This design was run with modified .lib files in place of the original ASAP7 PDK's. Gate delays, capacitances and power were changed (see the excerpt below), so these are not the results of the original ASAP7. The PDK's .lef, .gds and wire RC files are unchanged.

<file path="config.mk">
export PLATFORM = asap7
export DESIGN_NAME = shift_sequencer
export DESIGN_NICKNAME = d
export VERILOG_FILES = /design/src/rtl/shift_sequencer.sv
export SDC_FILE = /design/constraint.sdc
export NUM_CORES = 1
export LEC_CHECK = 0
export BUFFER_PORTS_ARGS = -buffer_cell BUFx2_ASAP7_75t_R
export CAP_MARGIN = 25
export CORE_ASPECT_RATIO = 1.4
export CORE_MARGIN = 1
export CORE_UTILIZATION = 46
export CORNER = TC
export DETAILED_ROUTE_END_ITERATION = 10
export GPL_TIMING_DRIVEN = 0
export PLACE_DENSITY = 0.82
export SETUP_SLACK_MARGIN = 40.0
export SKIP_CTS_REPAIR_TIMING = 1
export SLEW_MARGIN = 10
export SYNTH_ARGS = -nofsm -noshare
export SYNTH_HDL_FRONTEND = slang
export SYNTH_SLANG_ARGS = --single-unit
export TC_NLDM_LIB_FILES = /design/modified/asap7sc7p5t_AO_RVT_TT_nldm_211120.lib /design/modified/asap7sc7p5t_INVBUF_RVT_TT_nldm_220122.lib /design/modified/asap7sc7p5t_OA_RVT_TT_nldm_211120.lib /design/modified/asap7sc7p5t_SIMPLE_RVT_TT_nldm_211120.lib /design/modified/asap7sc7p5t_SEQ_RVT_TT_nldm_220123.lib
</file>
<file path="constraint.sdc">
# times in ps, capacitances in fF
create_clock -name clk -period 470 [get_ports clk]
set_input_delay 47 -clock clk [delete_from_list [all_inputs] [get_ports clk]]
set_output_delay 47 -clock clk [all_outputs]
set_load 1 [all_outputs]
</file>
<file path="src/rtl/shift_sequencer.sv">
// Multi-bit shift controller: drives a single-bit registered shift unit once per bit,
// feeding each result back as the next operand, and returns the final value via valid/ready.
module shift_sequencer #(
   parameter int WIDTH = 16,
   parameter int AMT_W = 5
) (
   input  logic             clk,
   input  logic             rst,
   input  logic             cmd_valid,
   output logic             cmd_ready,
   input  logic             cmd_dir,
   input  logic [WIDTH-1:0] cmd_data,
   input  logic [AMT_W-1:0] cmd_amt,
   output logic             res_valid,
   input  logic             res_ready,
   output logic [WIDTH-1:0] res_data,
   output logic             busy,
   output logic [WIDTH-1:0] shift_a,
   output logic [WIDTH-1:0] shift_b,
   output logic [1:0]       shift_func,
   output logic             shift_en,
   input  logic [WIDTH-1:0] shift_out
);

   typedef enum logic [1:0] {
      IDLE  = 2'd0,
      ISSUE = 2'd1,
      WAIT  = 2'd2,
      DONE  = 2'd3
   } state_t;

   state_t             state, state_nxt;
   logic [WIDTH-1:0]   work;
   logic [AMT_W-1:0]   cnt;
   logic               dir;

   // Amounts of zero or at least WIDTH resolve at acceptance without using the unit.
   logic amt_zero, amt_big;
   assign amt_zero = (cmd_amt == '0);
   assign amt_big  = (cmd_amt >= AMT_W'(WIDTH));

   // NOTE: sequential state uses non-blocking assignments so every register samples
   // the values from before the edge, independent of statement order.
   always_ff @(posedge clk) begin
      if (rst) state <= IDLE;
      else     state <= state_nxt;
   end

   // NOTE: state_nxt gets a default before the case so no path leaves it unassigned,
   // which would otherwise infer a latch.
   always_comb begin
      state_nxt = state;
      case (state)
         IDLE: begin
            if (cmd_valid) begin
               if (amt_zero || amt_big) state_nxt = DONE;
               else                     state_nxt = ISSUE;
            end
         end
         ISSUE: state_nxt = WAIT;
         WAIT: begin
            if (cnt == AMT_W'(1)) state_nxt = DONE;
            else                  state_nxt = ISSUE;
         end
         DONE: begin
            if (res_ready) state_nxt = IDLE;
         end
         default: state_nxt = IDLE;
      endcase
   end

   always_ff @(posedge clk) begin
      if (rst) begin
         work <= '0;
         cnt  <= '0;
         dir  <= 1'b0;
      end else begin
         case (state)
            IDLE: begin
               if (cmd_valid) begin
                  dir  <= cmd_dir;
                  cnt  <= cmd_amt;
                  work <= amt_big ? '0 : cmd_data;
               end
            end
            WAIT: begin
               work <= shift_out;
               cnt  <= cnt - AMT_W'(1);
            end
            default: ;
         endcase
      end
   end

   assign cmd_ready  = (state == IDLE);
   assign busy       = (state != IDLE);
   assign res_valid  = (state == DONE);
   assign res_data   = (state == DONE) ? work : '0;
   assign shift_en   = (state == ISSUE);
   assign shift_a    = work;
   assign shift_b    = '0;
   assign shift_func = {1'b0, dir};

endmodule

</file>
<file path="asap7_excerpts/config.mk">
# Some lines of asap7/config.mk
# A value set with ?= is a default, which the design's own settings replace.
export DONT_USE_CELLS          = *x1p*_ASAP7* *xp*_ASAP7*
export DONT_USE_CELLS          += SDF* ICG*
export MIN_ROUTING_LAYER       ?= M2
export MIN_CLK_ROUTING_LAYER   ?= M4
export MAX_ROUTING_LAYER       ?= M7
</file>
<file path="asap7_excerpts/tech.lef">
# Some lines of asap7/lef/asap7_tech_1x_201209.lef
LAYER M1
  TYPE ROUTING ;
  DIRECTION VERTICAL ;
  PITCH 0.036 ;
  WIDTH 0.018 ;
END M1
LAYER M2
  TYPE ROUTING ;
  DIRECTION HORIZONTAL ;
  WIDTH 0.018 ;
  PITCH 0.045 0.036 ;
END M2
LAYER M3
  TYPE ROUTING ;
  DIRECTION VERTICAL ;
  PITCH 0.036 ;
  WIDTH 0.018 ;
END M3
LAYER M4
  TYPE ROUTING ;
  DIRECTION HORIZONTAL ;
  PITCH 0.048 ;
  WIDTH 0.024 ;
END M4
LAYER M5
  TYPE ROUTING ;
  DIRECTION VERTICAL ;
  PITCH 0.048 ;
  WIDTH 0.024 ;
END M5
LAYER M6
  TYPE ROUTING ;
  DIRECTION HORIZONTAL ;
  PITCH 0.064 ;
  WIDTH 0.032 ;
END M6
LAYER M7
  TYPE ROUTING ;
  DIRECTION VERTICAL ;
  PITCH 0.064 ;
  WIDTH 0.032 ;
  TYPE ROUTING ;
  DIRECTION VERTICAL ;
END M7
# Some lines of asap7/lef/asap7sc7p5t_28_R_1x_220121a.lef
SITE asap7sc7p5t
  CLASS CORE ;
  SIZE 0.054 BY 0.270 ;
END asap7sc7p5t
</file>
<file path="asap7_excerpts/setRC.tcl">
# Some lines of asap7/setRC.tcl
# Resistance in kohm and capacitance in fF, per um of wire. Final timing uses extracted values instead.
set_layer_rc -layer M2 -resistance 4.62311E-02 -capacitance 1.84542E-01
set_layer_rc -layer M3 -resistance 3.63251E-02 -capacitance 1.53955E-01
set_layer_rc -layer M4 -resistance 2.03083E-02 -capacitance 1.89434E-01
set_layer_rc -layer M5 -resistance 1.93005E-02 -capacitance 1.71593E-01
set_layer_rc -layer M6 -resistance 1.18619E-02 -capacitance 1.76146E-01
set_layer_rc -layer M7 -resistance 1.25311E-02 -capacitance 1.47030E-01
set_wire_rc -signal -resistance 3.23151E-02 -capacitance 1.73323E-01
set_wire_rc -clock -resistance 5.13971E-02 -capacitance 1.44549E-01
</file>
<file path="asap7_excerpts/modified/cells.lib">
/* modified .lib (not the original values) */
/* An excerpt, not the whole library; the values are the modified ones that the flow read. It holds,
   for a selection of cell families, the type with the most total area after synthesis (run 1). Some
   cells of the worst setup path after layout (run 1) are included. Some of that path's arcs have
   their delay table, with only the index points near the path's slews and loads. The other tables
   are samples, cut to their first index points. Units and nominal conditions, the same in each
   file, are given once. Everything else is left out. */
/* /design/modified/asap7sc7p5t_AO_RVT_TT_nldm_211120.lib (modified) */
library (asap7sc7p5t_AO_RVT_TT_nldm_211120) {
  delay_model : table_lookup;
  capacitive_load_unit (1,ff);
  leakage_power_unit : "1pW";
  time_unit : "1ps";
  voltage_unit : "1V";
  input_threshold_pct_fall : 50;
  input_threshold_pct_rise : 50;
  nom_voltage : 0.7;
  output_threshold_pct_fall : 50;
  output_threshold_pct_rise : 50;
  slew_lower_threshold_pct_fall : 10;
  slew_lower_threshold_pct_rise : 10;
  slew_upper_threshold_pct_fall : 90;
  slew_upper_threshold_pct_rise : 90;
  lu_table_template (delay_template_7x7_x1) {
    variable_1 : input_net_transition;
    variable_2 : total_output_net_capacitance;
  }
  power_lut_template (power_template_7x7_x1) {
    variable_1 : input_transition_time;
    variable_2 : total_output_net_capacitance;
  }
  cell (AO21x1_ASAP7_75t_R) {
    area : 0.08748;
    leakage_power () {
      value : 77.6531;
    }
    pin (Y) {
      direction : output;
      function : "(A1 * A2) + (B)";
      timing () {
        related_pin : "A1";
        timing_sense : positive_unate;
        timing_type : combinational;
        cell_rise (delay_template_7x7_x1) {
          index_1 ("5, 10, 20");
          index_2 ("0.72, 1.44, 2.88");
          values ( \
            "10.602, 12.6828, 16.464", \
            "11.3064, 13.3863, 17.164", \
            "12.6004, 14.6825, 18.4679" \
          );
        }
      }
      internal_power () {
        related_pin : "B";
        when : "(!A1 * !A2)";
        rise_power (power_template_7x7_x1) {
          index_1 ("5, 10");
          index_2 ("0.72, 1.44, 2.88");
          values ( \
            "0.132404, 0.137715, 0.142063", \
            "0.126955, 0.131965, 0.136473" \
          );
        }
      }
    }
    pin (A1) {
      direction : input;
      capacitance : 0.606067;
    }
    pin (A2) {
      direction : input;
      capacitance : 0.621322;
    }
    pin (B) {
      direction : input;
      capacitance : 0.622103;
    }
  }
}
/* /design/modified/asap7sc7p5t_INVBUF_RVT_TT_nldm_220122.lib (modified) */
library (asap7sc7p5t_INVBUF_RVT_TT_nldm_211120) {
  lu_table_template (delay_template_7x7_x1) {
    variable_1 : input_net_transition;
    variable_2 : total_output_net_capacitance;
  }
  cell (BUFx2_ASAP7_75t_R) {
    area : 0.0729;
    leakage_power () {
      value : 114.598;
    }
    pin (Y) {
      direction : output;
      function : "A";
      timing () {
        related_pin : "A";
        timing_sense : positive_unate;
        timing_type : combinational;
        cell_rise (delay_template_7x7_x1) {
          index_1 ("10, 20");
          index_2 ("1.44, 2.88");
          values ( \
            "14.5824, 17.1119", \
            "17.0999, 19.6466" \
          );
        }
        cell_fall (delay_template_7x7_x1) {
          index_1 ("20, 40");
          index_2 ("11.52, 23.04");
          values ( \
            "32.1831, 46.7054", \
            "37.286, 51.7438" \
          );
        }
      }
    }
    pin (A) {
      direction : input;
      capacitance : 0.523593;
    }
  }
  cell (INVx1_ASAP7_75t_R) {
    area : 0.04374;
    leakage_power () {
      value : 33.7648;
    }
    pin (Y) {
      direction : output;
      function : "!A";
      timing () {
        related_pin : "A";
        timing_sense : negative_unate;
        timing_type : combinational;
        cell_rise (delay_template_7x7_x1) {
          index_1 ("5, 10, 20");
          index_2 ("0.72, 1.44");
          values ( \
            "6.14736, 8.75871", \
            "7.74243, 10.3382", \
            "10.3179, 13.5891" \
          );
        }
      }
    }
    pin (A) {
      direction : input;
      capacitance : 0.619928;
    }
  }
}
/* /design/modified/asap7sc7p5t_OA_RVT_TT_nldm_211120.lib (modified) */
library (asap7sc7p5t_OA_RVT_TT_nldm_211120) {
  lu_table_template (delay_template_7x7_x1) {
    variable_1 : input_net_transition;
    variable_2 : total_output_net_capacitance;
  }
  power_lut_template (power_template_7x7_x1) {
    variable_1 : input_transition_time;
    variable_2 : total_output_net_capacitance;
  }
  cell (OA21x2_ASAP7_75t_R) {
    area : 0.10206;
    leakage_power () {
      value : 87.1328;
    }
    pin (Y) {
      direction : output;
      function : "(A1 * B) + (A2 * B)";
      timing () {
        related_pin : "A1";
        timing_sense : positive_unate;
        timing_type : combinational;
        cell_rise (delay_template_7x7_x1) {
          index_1 ("5, 10, 20");
          index_2 ("1.44, 2.88, 5.76");
          values ( \
            "17.8797, 21.0058, 26.4317", \
            "19.1689, 22.2929, 27.712", \
            "21.9749, 25.0515, 30.4802" \
          );
        }
      }
      internal_power () {
        related_pin : "B";
        when : "(!A1 * A2)";
        rise_power (power_template_7x7_x1) {
          index_1 ("5, 10, 20");
          index_2 ("1.44, 2.88, 5.76");
          values ( \
            "0.192228, 0.201517, 0.210942", \
            "0.18813, 0.197139, 0.206805", \
            "0.183499, 0.187669, 0.198167" \
          );
        }
      }
    }
    pin (A1) {
      direction : input;
      capacitance : 0.549137;
    }
    pin (A2) {
      direction : input;
      capacitance : 0.579042;
    }
    pin (B) {
      direction : input;
      capacitance : 0.566927;
    }
  }
}
/* /design/modified/asap7sc7p5t_SIMPLE_RVT_TT_nldm_211120.lib (modified) */
library (asap7sc7p5t_SIMPLE_RVT_TT_nldm_211120) {
  lu_table_template (delay_template_7x7_x1) {
    variable_1 : input_net_transition;
    variable_2 : total_output_net_capacitance;
  }
  cell (AND3x1_ASAP7_75t_R) {
    area : 0.08748;
    leakage_power () {
      value : 39.2964;
    }
    pin (Y) {
      direction : output;
      function : "(A * B * C)";
      timing () {
        related_pin : "A";
        timing_sense : positive_unate;
        timing_type : combinational;
        cell_rise (delay_template_7x7_x1) {
          index_1 ("5, 10, 20");
          index_2 ("0.72, 1.44");
          values ( \
            "16.2084, 19.0073", \
            "17.1673, 20.0012", \
            "19.2882, 22.0407" \
          );
        }
      }
    }
    pin (A) {
      direction : input;
      capacitance : 0.707706;
    }
    pin (B) {
      direction : input;
      capacitance : 0.663618;
    }
    pin (C) {
      direction : input;
      capacitance : 0.662748;
    }
  }
  cell (NAND2x2_ASAP7_75t_R) {
    area : 0.1458;
    leakage_power () {
      value : 87.5861;
    }
    pin (Y) {
      direction : output;
      function : "(!A) + (!B)";
      timing () {
        related_pin : "A";
        timing_sense : negative_unate;
        timing_type : combinational;
        cell_rise (delay_template_7x7_x1) {
          index_1 ("5, 10");
          index_2 ("1.44, 2.88, 5.76");
          values ( \
            "10.8234, 14.0113, 20.0125", \
            "12.6016, 15.746, 21.9345" \
          );
        }
      }
    }
    pin (A) {
      direction : input;
      capacitance : 2.09503;
    }
    pin (B) {
      direction : input;
      capacitance : 2.22308;
    }
  }
  cell (NOR2x1_ASAP7_75t_R) {
    area : 0.08748;
    leakage_power () {
      value : 43.4933;
    }
    pin (Y) {
      direction : output;
      function : "(!A * !B)";
      timing () {
        related_pin : "B";
        timing_sense : negative_unate;
        timing_type : combinational;
        cell_rise (delay_template_7x7_x1) {
          index_1 ("20, 40");
          index_2 ("0.72, 1.44");
          values ( \
            "11.5412, 14.8757", \
            "14.7351, 19.1891" \
          );
        }
      }
    }
    pin (A) {
      direction : input;
      capacitance : 1.12152;
    }
    pin (B) {
      direction : input;
      capacitance : 1.13924;
    }
  }
  cell (OR2x2_ASAP7_75t_R) {
    area : 0.08748;
    pin (Y) {
      direction : output;
      function : "(A) + (B)";
      timing () {
        related_pin : "B";
        timing_sense : positive_unate;
        timing_type : combinational;
        cell_fall (delay_template_7x7_x1) {
          index_1 ("10, 20");
          index_2 ("1.44, 2.88");
          values ( \
            "20.9659, 23.9446", \
            "23.7699, 26.7491" \
          );
        }
      }
    }
    pin (A) {
      direction : input;
      capacitance : 0.481381;
    }
    pin (B) {
      direction : input;
      capacitance : 0.494726;
    }
  }
  cell (OR3x1_ASAP7_75t_R) {
    area : 0.08748;
    leakage_power () {
      value : 55.3204;
    }
    pin (Y) {
      direction : output;
      function : "(A) + (B) + (C)";
    }
    pin (A) {
      direction : input;
      capacitance : 0.561934;
    }
    pin (B) {
      direction : input;
      capacitance : 0.525409;
    }
    pin (C) {
      direction : input;
      capacitance : 0.525681;
    }
  }
  cell (TIELOx1_ASAP7_75t_R) {
    area : 0.04374;
    leakage_power () {
      value : 1.32447;
    }
    pin (L) {
      direction : output;
      function : "0";
    }
  }
}
/* /design/modified/asap7sc7p5t_SEQ_RVT_TT_nldm_220123.lib (modified) */
library (asap7sc7p5t_SEQ_RVT_TT_nldm_220123) {
  lu_table_template (delay_template_7x7) {
    variable_1 : input_net_transition;
    variable_2 : total_output_net_capacitance;
  }
  power_lut_template (passive_power_template_7x1) {
    variable_1 : input_transition_time;
  }
  cell (DFFHQNx1_ASAP7_75t_R) {
    area : 0.2916;
    leakage_power () {
      value : 183.79;
    }
    pin (QN) {
      direction : output;
      function : "IQN";
      timing () {
        related_pin : "CLK";
        timing_sense : non_unate;
        timing_type : rising_edge;
        cell_fall (delay_template_7x7) {
          index_1 ("10, 20, 40");
          index_2 ("1.44, 2.88, 5.76");
          values ( \
            "32.4672, 37.6235, 45.3281", \
            "34.4964, 39.6517, 47.3581", \
            "37.9867, 43.1409, 50.8487" \
          );
        }
      }
    }
    pin (CLK) {
      direction : input;
      capacitance : 0.555441;
      internal_power () {
        when : "(!D * !QN)";
        fall_power (passive_power_template_7x1) {
          index_1 ("5, 10");
          values ( \
            "0.539407, 0.536181" \
          );
        }
      }
    }
    pin (D) {
      direction : input;
      capacitance : 0.653822;
    }
    ff (IQN,IQNN) {
      clocked_on : "CLK";
      next_state : "!D";
    }
  }
}
</file>
The following results are with the modified .lib, not the original.
# [Yosys cells after proc, flatten, opt, wreduce, memory -nomap -nowiden]
# Cells that the tools add are included.
# Widths: inputs -> output; s select.
[totals] reg_bits=24 input_bits=42
[classes] n_addsub=1 order_cmp=1 n_eq_ne=6 muxes=11 n_reduce_logical=8
[ops] cell="$mux 16" count=3
[ops] cell="$pmux 16 s2" count=1
[ops] cell="$pmux 5 s2" count=1
[ops] cell="$mux 2" count=4
[ops] cell="$pmux 2 s4" count=1
[ops] cell="$reduce_and 2->1" count=3
[ops] cell="$eq 5x1->1 const B" count=1
[ops] cell="$ge 5x5->1 const B" count=1
[ops] cell="$logic_not 5->1" count=1
[ops] cell="$mux 5" count=1
[ops] cell="$sub 5x1->5 const B" count=1
[ops] cell="$eq 2x2->1 const B" count=2
[ops] cell="$reduce_bool 2->1" count=2
[ops] cell="$eq 2x1->1 const B" count=1
[ops] cell="$logic_not 2->1" count=1
[ops] cell="$ne 2x1->1 const B" count=1
[ops] cell="$ne 2x2->1 const B" count=1
[ops] cell="$logic_or 1x1->1" count=1

# [Longest topological paths before layout]
# Gate-level depths: netlist (run 1).
[depth] ltp_word=5 depth_mapped=7 mapped_depth_nobuf=5

# [Worst setup path before layout (run 1)]
# No wires, ideal clock.
[synth_path] path_type="register to output" start="register state[1]" end="output port res_data[10]" arrival_ps=141.0 required_ps=423.0 slack_ps=282.0 path_stages_with_launch=6 n_path_buf=3 cell_sequence="DFFHQNx1 BUFx6f OR2x2 BUFx4f BUFx2 NOR2x1"
[synth_via] elab_chain_len=2
[synth_lines] item="start: declaration" line="32" text="state_t state, state_nxt;"
[synth_lines] item="start signal: assignment" line="46" text="else state <= state_nxt;"
[synth_lines] item="$eq 2x2->1" line="98" text="assign res_data = (state == DONE) ? work : '0;"
[synth_lines] item="$mux 16" line="98"
[synth_lines] item="end: declaration" line="16" text="output logic [WIDTH-1:0] res_data,"
# Every way passes these cells.

# [Worst setup path after layout (run 1)]
[layout_path] start="register state[1]" end="output port res_data[6]"
# Same word-level chain as after synthesis.

# [The excerpt's cells in the synthesized netlist (run 1)]
[synth_cells_by_type] lib_cell="DFFHQNx1" count=24 area_um2=6.998
[synth_cells_by_type] lib_cell="OA21x2" count=22 area_um2=2.245
[synth_cells_by_type] lib_cell="AO21x1" count=22 area_um2=1.925
[synth_cells_by_type] lib_cell="BUFx2" count=23 area_um2=1.677
[synth_cells_by_type] lib_cell="NOR2x1" count=17 area_um2=1.487
[synth_cells_by_type] lib_cell="INVx1" count=25 area_um2=1.094
[synth_cells_by_type] lib_cell="AND3x1" count=5 area_um2=0.437
[synth_cells_by_type] lib_cell="OR3x1" count=4 area_um2=0.350
[synth_cells_by_type] lib_cell="NAND2x2" count=2 area_um2=0.292
[synth_cells_by_type] lib_cell="OR2x2" count=1 area_um2=0.087
[synth_cells_by_type] lib_cell="TIELOx1" count=1 area_um2=0.044
[synth_cells_by_type] lib_cell="other types (14)" count=43 area_um2=4.855
[synth_cells_by_type] lib_cell="total" count=189 area_um2=21.491

# [Cell delays on the worst setup path of the routed design (run 1)]
# Extracted parasitics: loads include the wires, and delays are computed at the effective capacitance, not at the whole load.
[layout_launch] path_type="register to output" launch_clock_arrival_ps=39.4
[layout_arcs] lib_cell="DFFHQNx1" arc="CLK -> QN" edge_in_out="rise -> fall" wire_delay_in_ps=0.0 in_slew_ps=36.8 load_cap_fF=3.66 arc_delay_ps=44.5
[layout_arcs] lib_cell="BUFx6f" arc="A -> Y" edge_in_out="fall -> fall" wire_delay_in_ps=0.2 in_slew_ps=25.5 load_cap_fF=8.70 arc_delay_ps=20.4
[layout_arcs] lib_cell="OR2x2" arc="B -> Y" edge_in_out="fall -> fall" wire_delay_in_ps=0.9 in_slew_ps=12.8 load_cap_fF=1.02 arc_delay_ps=20.9
[layout_arcs] lib_cell="BUFx4f" arc="A -> Y" edge_in_out="fall -> fall" wire_delay_in_ps=0.1 in_slew_ps=8.4 load_cap_fF=11.45 arc_delay_ps=19.7
[layout_arcs] lib_cell="BUFx2" arc="A -> Y" edge_in_out="fall -> fall" wire_delay_in_ps=1.9 in_slew_ps=20.7 load_cap_fF=11.71 arc_delay_ps=31.8
[layout_arcs] lib_cell="NOR2x1" arc="B -> Y" edge_in_out="fall -> rise" wire_delay_in_ps=1.8 in_slew_ps=36.3 load_cap_fF=0.63 arc_delay_ps=13.6
[layout_arcs] lib_cell="BUFx2" arc="A -> Y" edge_in_out="rise -> rise" wire_delay_in_ps=0.0 in_slew_ps=15.9 load_cap_fF=1.31 arc_delay_ps=15.8
[layout_capture] arrival_ps=211.3 required_ps=423.0 slack_ps=211.7

The following results are with the modified .lib, not the original.
==> flow_summary.ini, run 1 <==
[synth]
yosysMostFrequentCell = INVx1
async_flop_share = 0
syn_area_um2 = 21.49
syn_avg_cell_area_um2 = 0.1137
synthCells = 189
synth.yosys.seq_area_share = 0.3256
synth_top_area_cell = DFFHQNx1
netlist_top_cells_count = INVx1, DFFHQNx1, BUFx2, AO21x1, OA21x2
ys_ff_latch = 24
ys_types = 25
ys_top_cells_by_area = DFFHQNx1, OA21x2, OA211x2, AO21x1, BUFx2
yosys_warnings = 1
synthFlopType = DFFHQNx1
synth_top_area_frac = 0.3256

[clock_network]
cts.sinks = 24
cts_tree = built
clk_latency_ps = 40
cts-root-buf = BUFx2
cts_buffers = 3
h-tree-depth = 1
clockBufferDepth = 2
clk_pin_slew_worst_paths_ps = 37

[worst_hold_path]
hold_class = in -> reg

[route]
drc = 0
first_pass_iters = 2
finalWirelength_um = 527
wl_per_cell_um = 1.528
m3_length_um = 248
via_per_inst = 5.681
num_vias = 1960
wl_m4_um = 52
drt_iter0_markers = 35
postRouteAntennaNets = 0
wl_m2_um = 166

[final_layout]
nNetsFinal = 330
multi_input_area_um2 = 10.76
layout-drive-gt1-share = 0.5540
post-route-util = 0.6679
syn_to_final_growth_pct = 39.28
fillers = 287
insertedDiodeCount = 0
seqCellArea_um2 = 6.998

[die]
die_h_um = 10.09
initial_core_util = 0.4795
core_area_um2 = 44.82
die-area_um2 = 78.43
num_io_pins = 96
die_w_um = 7.776
rows = 29

[timing]
rsz0062_at_grt = no
drv_slew = 0
slew_headroom = 0.7853
finalSetupTns_ps = 0
hold_viol_final = 0
post-route-min-period_ps = 258.3
setup_viol = 0
finClkSkew_ps = 3.948
fmax_mhz = 3872
finalCritPeriodShare = 0.5496
tightest_slew_ps = 68.69

[worst_setup_path]
startpoint_type = register
required_ps = 423
crit_path_max_fanout = 10
worstSetupPathType = reg -> out
cp-end-kind = output port
worstPathArrival_ps = 211

[power]
powerDensity_mw_per_mm2 = 6283
p_sw_uw = 60.71
pwr-share-seq = 0.397
combPwrFrac = 0.413
peakVddDrop_uv = 3439
swShare = 0.3228
power.internal_uw = 127.3
finalPower_uw = 188.1
p_leak_uw = 0.01911
pwr-share-clk = 0.190

[grt]
grt_pass1_vias = 1947
grt_use_total = 0.08209
grt_pass1_wl_um = 821
grt_max_degree = 14
grt_overflow = 0

[outcome]
status = finished, final reports clean

[place]
hpwlAfterDp_um = 438.3
routabilityCongestion = 0.5097
io_buffers = 78

[job]
drv_cap = 0
-- kinds of logic after synthesis --
kind of cell / after synthesis / share of synthesized area
AO/OA/AOI/OAI: 69 / 0.3311
buffers and inverters: 56 / 0.1716
flip-flops: 24 / 0.3256
other: 1 / 0.002035
AND/OR/NAND/NOR: 39 / 0.1696
-- flip-flops by register name (all words and copies together) (netlist names) --
register,cells
state,2
shift_a,16
cnt,5
dir,1
-- per-stage QoR --
step | std cells | setup WS (ps) | area (um2) | hold WS, ps
final | 345 | 211.7 | 29.93 | 9.700
after global routing | 345 | 203.5 | 29.93 | 9.163
after global placement | 341 | 261.3 | 29.57 | 48.37
after CTS | 345 | 212.1 | 29.93 | 10.31
after detailed placement | 341 | 259.2 | 29.57 | 48.22
after floorplan | 205 | 282.0 | 22.19 | 43.69
-- path summary, 6_finish.rpt --
check	start	end	slack, ps	cells after the start
min	rst	cnt[1]	10	2
min reg2reg	cnt[1]	cnt[1]	47	2
max	state[1]	res_data[6]	212	6
max reg2reg	state[1]	shift_a[13]	288	5
-- worst max-delay path: stages, from the launching register on --
cell	delay, ps
DFFHQNx1	45
BUFx6f	20
OR2x2	21
BUFx4f	20
BUFx2	32
NOR2x1	14
BUFx2	16
-- power by group through the flow --
| stage | Combinational [uW] | Clock [uW] | Sequential, uW |
|---|---|---|---|
| after floorplan | 57.1 | 0 | 76.5 |
| after global placement | 77.2 | 0 | 77.0 |
| after detailed placement | 77.6 | 0 | 77.1 |
| after CTS | 78.0 | 36.0 | 74.7 |
| after global routing | 81.2 | 37.8 | 75.2 |
| final | 77.8 | 35.7 | 74.6 |
-- placed cells by master, fill, tap and decap left out --
| master | count |
|---|---|
| AND2x2 | 1 |
| AND3x1 | 5 |
| AND4x1 | 3 |
| AND5x1 | 1 |
| AO21x1 | 22 |
| AOI21x1 | 3 |
| BUFx2 | 104 |
| BUFx3 | 2 |
| BUFx4f | 1 |
| BUFx6f | 4 |
| DFFHQNx1 | 24 |
| INVx1 | 25 |
| INVx3 | 1 |
| INVx6 | 1 |
| NAND2x1 | 2 |
| NAND2x2 | 2 |
| NOR2x1 | 17 |
| OA211x2 | 19 |
| OA21x2 | 22 |
| OA22x2 | 1 |
| OAI21x1 | 2 |
| OR2x2 | 1 |
| OR3x1 | 4 |
| OR4x1 | 3 |
| TIELOx1 | 17 |
-- cell type report --
| type | count | share of cell area |
|---|---|---|
| inverters | 27 | 0.04286 |
| flip-flops and latches | 24 | 0.2338 |
| repair buffers | 78 | 0.1900 |
| well taps | 58 | 0.05650 |
| plain buffers | 29 | 0.08037 |
| tie cells | 17 | 0.02484 |
| multi-input cells | 108 | 0.3595 |
| clock buffers | 4 | 0.01218 |
-- layer usage --
| layer | global-route usage | part of all wire | vias to the layer above |
|---|---|---|---|
| M7 | 0 | 0 | - |
| M6 | 0 | 0 | 0 |
| M5 | 0.05731 | 0.11 | 0 |
| M4 | 0.03186 | 0.099 | 64 |
| M3 | 0.1646 | 0.47 | 140 |
| M2 | 0.1499 | 0.31 | 955 |
| M1 | - | - | 801 |
(Power assumes the default switching activity.)
==> inputs of run 2 (changes only) <==
Settings changed: CORE_UTILIZATION 46 to 41, PLACE_DENSITY 0.82 to 0.77.
Clock period 470 ps to 230 ps, I/O delays scaled along.
The following results are with the modified .lib, not the original.
==> run 2 against run 1 <==
Compared with the run above: global-route usage fell by 0.81 points; count of clock-buffer cells in the layout did not move; sequential share of layout area fell by 1.4 points; utilization fell by 3.9 points; largest power group unchanged; first-iteration DRC count fell by 69%; flip-flop and latch count did not move; critical endpoint is now res_data[14]; highest routed layer unchanged; register-to-register slack got worse by 250 ps; clock skew fell by 0.22 ps.
==> flow_summary.ini, run 2 (same netlist as run 1, synthesis figures left out) <==
[timing]
fmax_mhz = 5230
setup_viol = 0
finalSetupTns_ps = 0
hold_viol_final = 0
drv_slew = 0
post-route-min-period_ps = 191.2
tightest_slew_ps = 51.08
holdWs_ps = 6.071
finalCritPeriodShare = 0.8312
rsz0062_at_grt = yes
slew_headroom = 0.8404
finClkSkew_ps = 3.728

[clock_network]
h-tree-depth = 1
cts_buffers = 3
clk_pin_slew_worst_paths_ps = 36
cts-root-buf = BUFx2
clk_latency_ps = 39
cts_tree = built
cts.sinks = 24
clockBufferDepth = 2

[final_layout]
largest_reg_flops = 16
fillers = 323
insertedDiodeCount = 0
layout_commonest_cell = BUFx2
layout-drive-gt1-share = 0.5906
seqCellArea_um2 = 6.998
mostFrequentLayoutCells = BUFx2, INVx1, DFFHQNx1, AO21x1, OA21x2
multi_input_area_um2 = 11.11
nNetsFinal = 341
syn_to_final_growth_pct = 48.17
finalNonFillerCells = 360

[grt]
grt_pass1_wl_um = 819
grt_use_total = 0.07399
grt_pass1_vias = 1886
grt_max_degree = 14
grt_overflow = 0

[die]
num_io_pins = 96
die_h_um = 10.57
rows = 31
initial_core_util = 0.4245
core_area_um2 = 50.62
die-area_um2 = 85.77
die_w_um = 8.118

[worst_setup_path]
cp-end-kind = output port
cp_cell_sequence = BUFx6f > OR2x2 > BUFx6f > BUFx6f > NOR2x1 > BUFx2
required_ps = 207
critPathTopFamily = buffers and inverters
path_buf_inv = 4
worstSetupPathType = reg -> out
crit_path_max_incr_delay_ps = 40
crit_path_max_fanout = 5
cp_common_cell = BUFx6f
worstPathArrival_ps = 168
startpoint_type = register
crit_slowest_cell = DFFHQNx1
reg2reg_slack_ps = 40

[place]
routabilityCongestion = 0.5000
placedCellCount = 345
hpwlAfterDp_um = 430.3
io_buffers = 78

[power]
powerDensity_mw_per_mm2 = 12450
p_leak_uw = 0.02203
peakVddDrop_uv = 3153

[route]
via_per_inst = 5.544
postRouteAntennaNets = 0
drc = 0
first_pass_iters = 2
num_vias = 1996
drt_iter0_markers = 11
wl_per_cell_um = 1.508
finalWirelength_um = 543

[job]
drv_cap = 0

[worst_hold_path]
hold_class = in -> reg

[outcome]
status = finished, final reports clean
## run 2: path summary, 6_finish.rpt
path / from / endpoint / cells after the start
min reg2reg: cnt[1] / cnt[1] / 2
max reg2reg: state[1] / shift_a[2] / 7
max: state[1] / res_data[14] / 6
min: cmd_amt[1] / cnt[1] / 4
## run 2: area by class of cell
class	instances	share of cell area
Multi-Input combinational cell	108	0.3489
Sequential cell	24	0.2198
Timing Repair Buffer	89	0.2161
Buffer	29	0.08333
Tap cell	62	0.05678
Inverter	27	0.04029
Tie cell	17	0.02335
Clock buffer	4	0.01145
## run 2: through the flow
step	setup slack (ps)	utilization	instance area, um2	total power [uW]
after floorplan	65.99	-	22.19	273.0
after global routing	33.61	0.6290	31.84	408.8
after global placement	44.86	0.5864	29.68	315.3
after CTS	-3.019	0.5936	30.05	384.5
after detailed placement	43.76	0.5864	29.68	316.1
final	38.81	0.6290	31.84	396.4
## run 2: where the power goes
| group | leakage (uW) | internal (uW) | total [uW] | switching [uW] |
|---|---|---|---|---|
| clock network | 0.000344 | 29.3 | 71.8 | 42.5 |
| registers | 0.00435 | 138 | 153 | 15.7 |
| logic | 0.0173 | 102 | 171 | 68.8 |
| total | 0.0220 | 269 | 396 | 127 |
## run 2: tightest hold or removal path, cell delays in order
cell     delay [ps]
BUFx2            13
OAI21x1           5
AO21x1           12
AOI21x1           6
## run 2: layer usage
layer	track usage	wire, um
M2	0.1422	184
M3	0.1377	251
M4	0.03217	53
M5	0.05438	54
M6	0	0
M7	0	0
==> inputs of run 3 (changes only) <==
Settings changed: CORE_UTILIZATION 41 to 46, PLACE_DENSITY 0.77 to 0.82.
Clock period 230 ps to 190 ps, I/O delays scaled along.
The following results are with the modified .lib, not the original.
==> run 3 against run 2 <==
Compared with the run above: clock power increased by 21%; critical path depth unchanged; final area increased by 6.4%; sequential power increased by 21%; non-clock buffer count increased by 15; worst hold slack got worse by 2.8 ps; die area decreased by 8.6%.
==> flow_summary.ini, run 3 (same netlist as run 1, synthesis figures left out) <==
[outcome]
status = finished, final reports clean

[timing]
post-route-min-period_ps = 187.9
slew_headroom = 0.8472
setup_ws_ps = 2.086
setup_viol = 0
tightest_slew_ps = 48.89
rsz0062_at_grt = yes
hold_viol_final = 0
holdWs_ps = 3.223
drv_slew = 0
fmax_mhz = 5322
finalCritPeriodShare = 0.9890
finClkSkew_ps = 3.398

[route]
first_pass_iters = 3
via_per_inst = 5.571
wl_per_cell_um = 1.544
finalWirelength_um = 573
num_vias = 2067
postRouteAntennaNets = 0
drt_iter0_markers = 31
drc = 0

[final_layout]
nNetsFinal = 356
layout_commonest_cell = BUFx2
syn_to_final_growth_pct = 57.67
design_area_um2 = 33.88
finalNonFillerCells = 371
layout-drive-gt1-share = 0.6102
mostFrequentLayoutCells = BUFx2, INVx1, DFFHQNx1, AO21x1, OA21x2
largest_reg_flops = 16
insertedDiodeCount = 0

[grt]
grt_use_total = 0.08129
grt_overflow = 0
grt_pass1_wl_um = 816
grt_pass1_vias = 1939
grt_max_degree = 14

[power]
p_leak_uw = 0.02525
powerDensity_mw_per_mm2 = 15280
peakVddDrop_uv = 8121

[die]
die_w_um = 7.776
initial_core_util = 0.4795
core_area_um2 = 44.82
rows = 29
die-area_um2 = 78.43
die_h_um = 10.09
num_io_pins = 96

[clock_network]
clk_latency_ps = 39
cts_buffers = 3
clockBufferDepth = 2
cts.sinks = 24
clk_pin_slew_worst_paths_ps = 36
cts-root-buf = BUFx2
h-tree-depth = 1
cts_tree = built

[place]
hpwlAfterDp_um = 419.8
placedCellCount = 341
routabilityCongestion = 0.4993
post-place-ws_ps = 12.94
io_buffers = 78
place_area_um2 = 29.76

[job]
drv_cap = 0

[worst_setup_path]
cp-endpoint = res_data[14]
reg2reg_from = state[1]
crit_path_max_fanout = 8
reg2reg_slack_ps = 5
cp-end-kind = output port
startpoint_type = register
startpoint = state[1]
worstSetupPathType = reg -> out
worstPathArrival_ps = 169
rr_worst_depth = 8
reg2reg_to = shift_a[7]
required_ps = 171

[worst_hold_path]
hold_class = in -> reg
-- run 3: cell count changes in the layout (fill, tap and decap cells not counted), moves of 2 or more --
cell / before / now
BUFx6f: 8 / 16
BUFx2: 99 / 97
BUFx3: 13 / 21
BUFx12f: 1 / 3
-- run 3: critical path, stage by stage, from the launching register on --
cell,delay [ps]
DFFHQNx1,39
BUFx6f,15
OR2x2,19
BUFx6f,16
BUFx6f,16
NOR2x1,9
BUFx2,14
-- run 3: cell type report --
cell class,count,area (um2)
multi-input combinational,108,11.05
fill,243,10.94
timing repair buffer,104,8.923
sequential,24,6.998
buffer,29,2.741
tap,58,1.691
inverter,27,1.371
tie,17,0.7436
clock buffer,4,0.3645
-- run 3: power by group --
part	internal, uW	total, uW	switching, uW
logic	153	246	92.1
clock network	35.4	86.9	51.4
registers	167	185	18.7
-- run 3: worst min path at each step --
stage          endpoint  depth (start not counted)  slack [ps]        from
2_1_floorplan    cnt[1]                          1          16         rst
3_3_place_gp     cnt[1]                          2          29         rst
3_5_place_dp     cnt[1]                          2          29         rst
4_1_cts          cnt[1]                          2         -17         rst
5_1_grt          cnt[1]                          4           2  cmd_amt[1]
6_report         cnt[1]                          4           3  cmd_amt[1]
-- run 3: per-layer routing --
metal | wire length, um | global-route usage | vias up
M7 | 0 | 0 | -
M6 | 0 | 0 | 0
M5 | 60 | 0.05895 | 0
M4 | 56 | 0.02808 | 62
M3 | 269 | 0.1574 | 147
M2 | 187 | 0.1567 | 1005
M1 | - | - | 853
-- run 3: per-stage QoR --
stage,util,TNS [ps],power (uW)
6_report,0.7560,0,517.9
5_1_grt,0.7560,-41.03,533.4
4_1_cts,0.6721,-261.9,467.7
3_5_place_dp,0.6640,0,385.7
3_3_place_gp,0.6640,0,385.0
2_1_floorplan,-,0,333.5
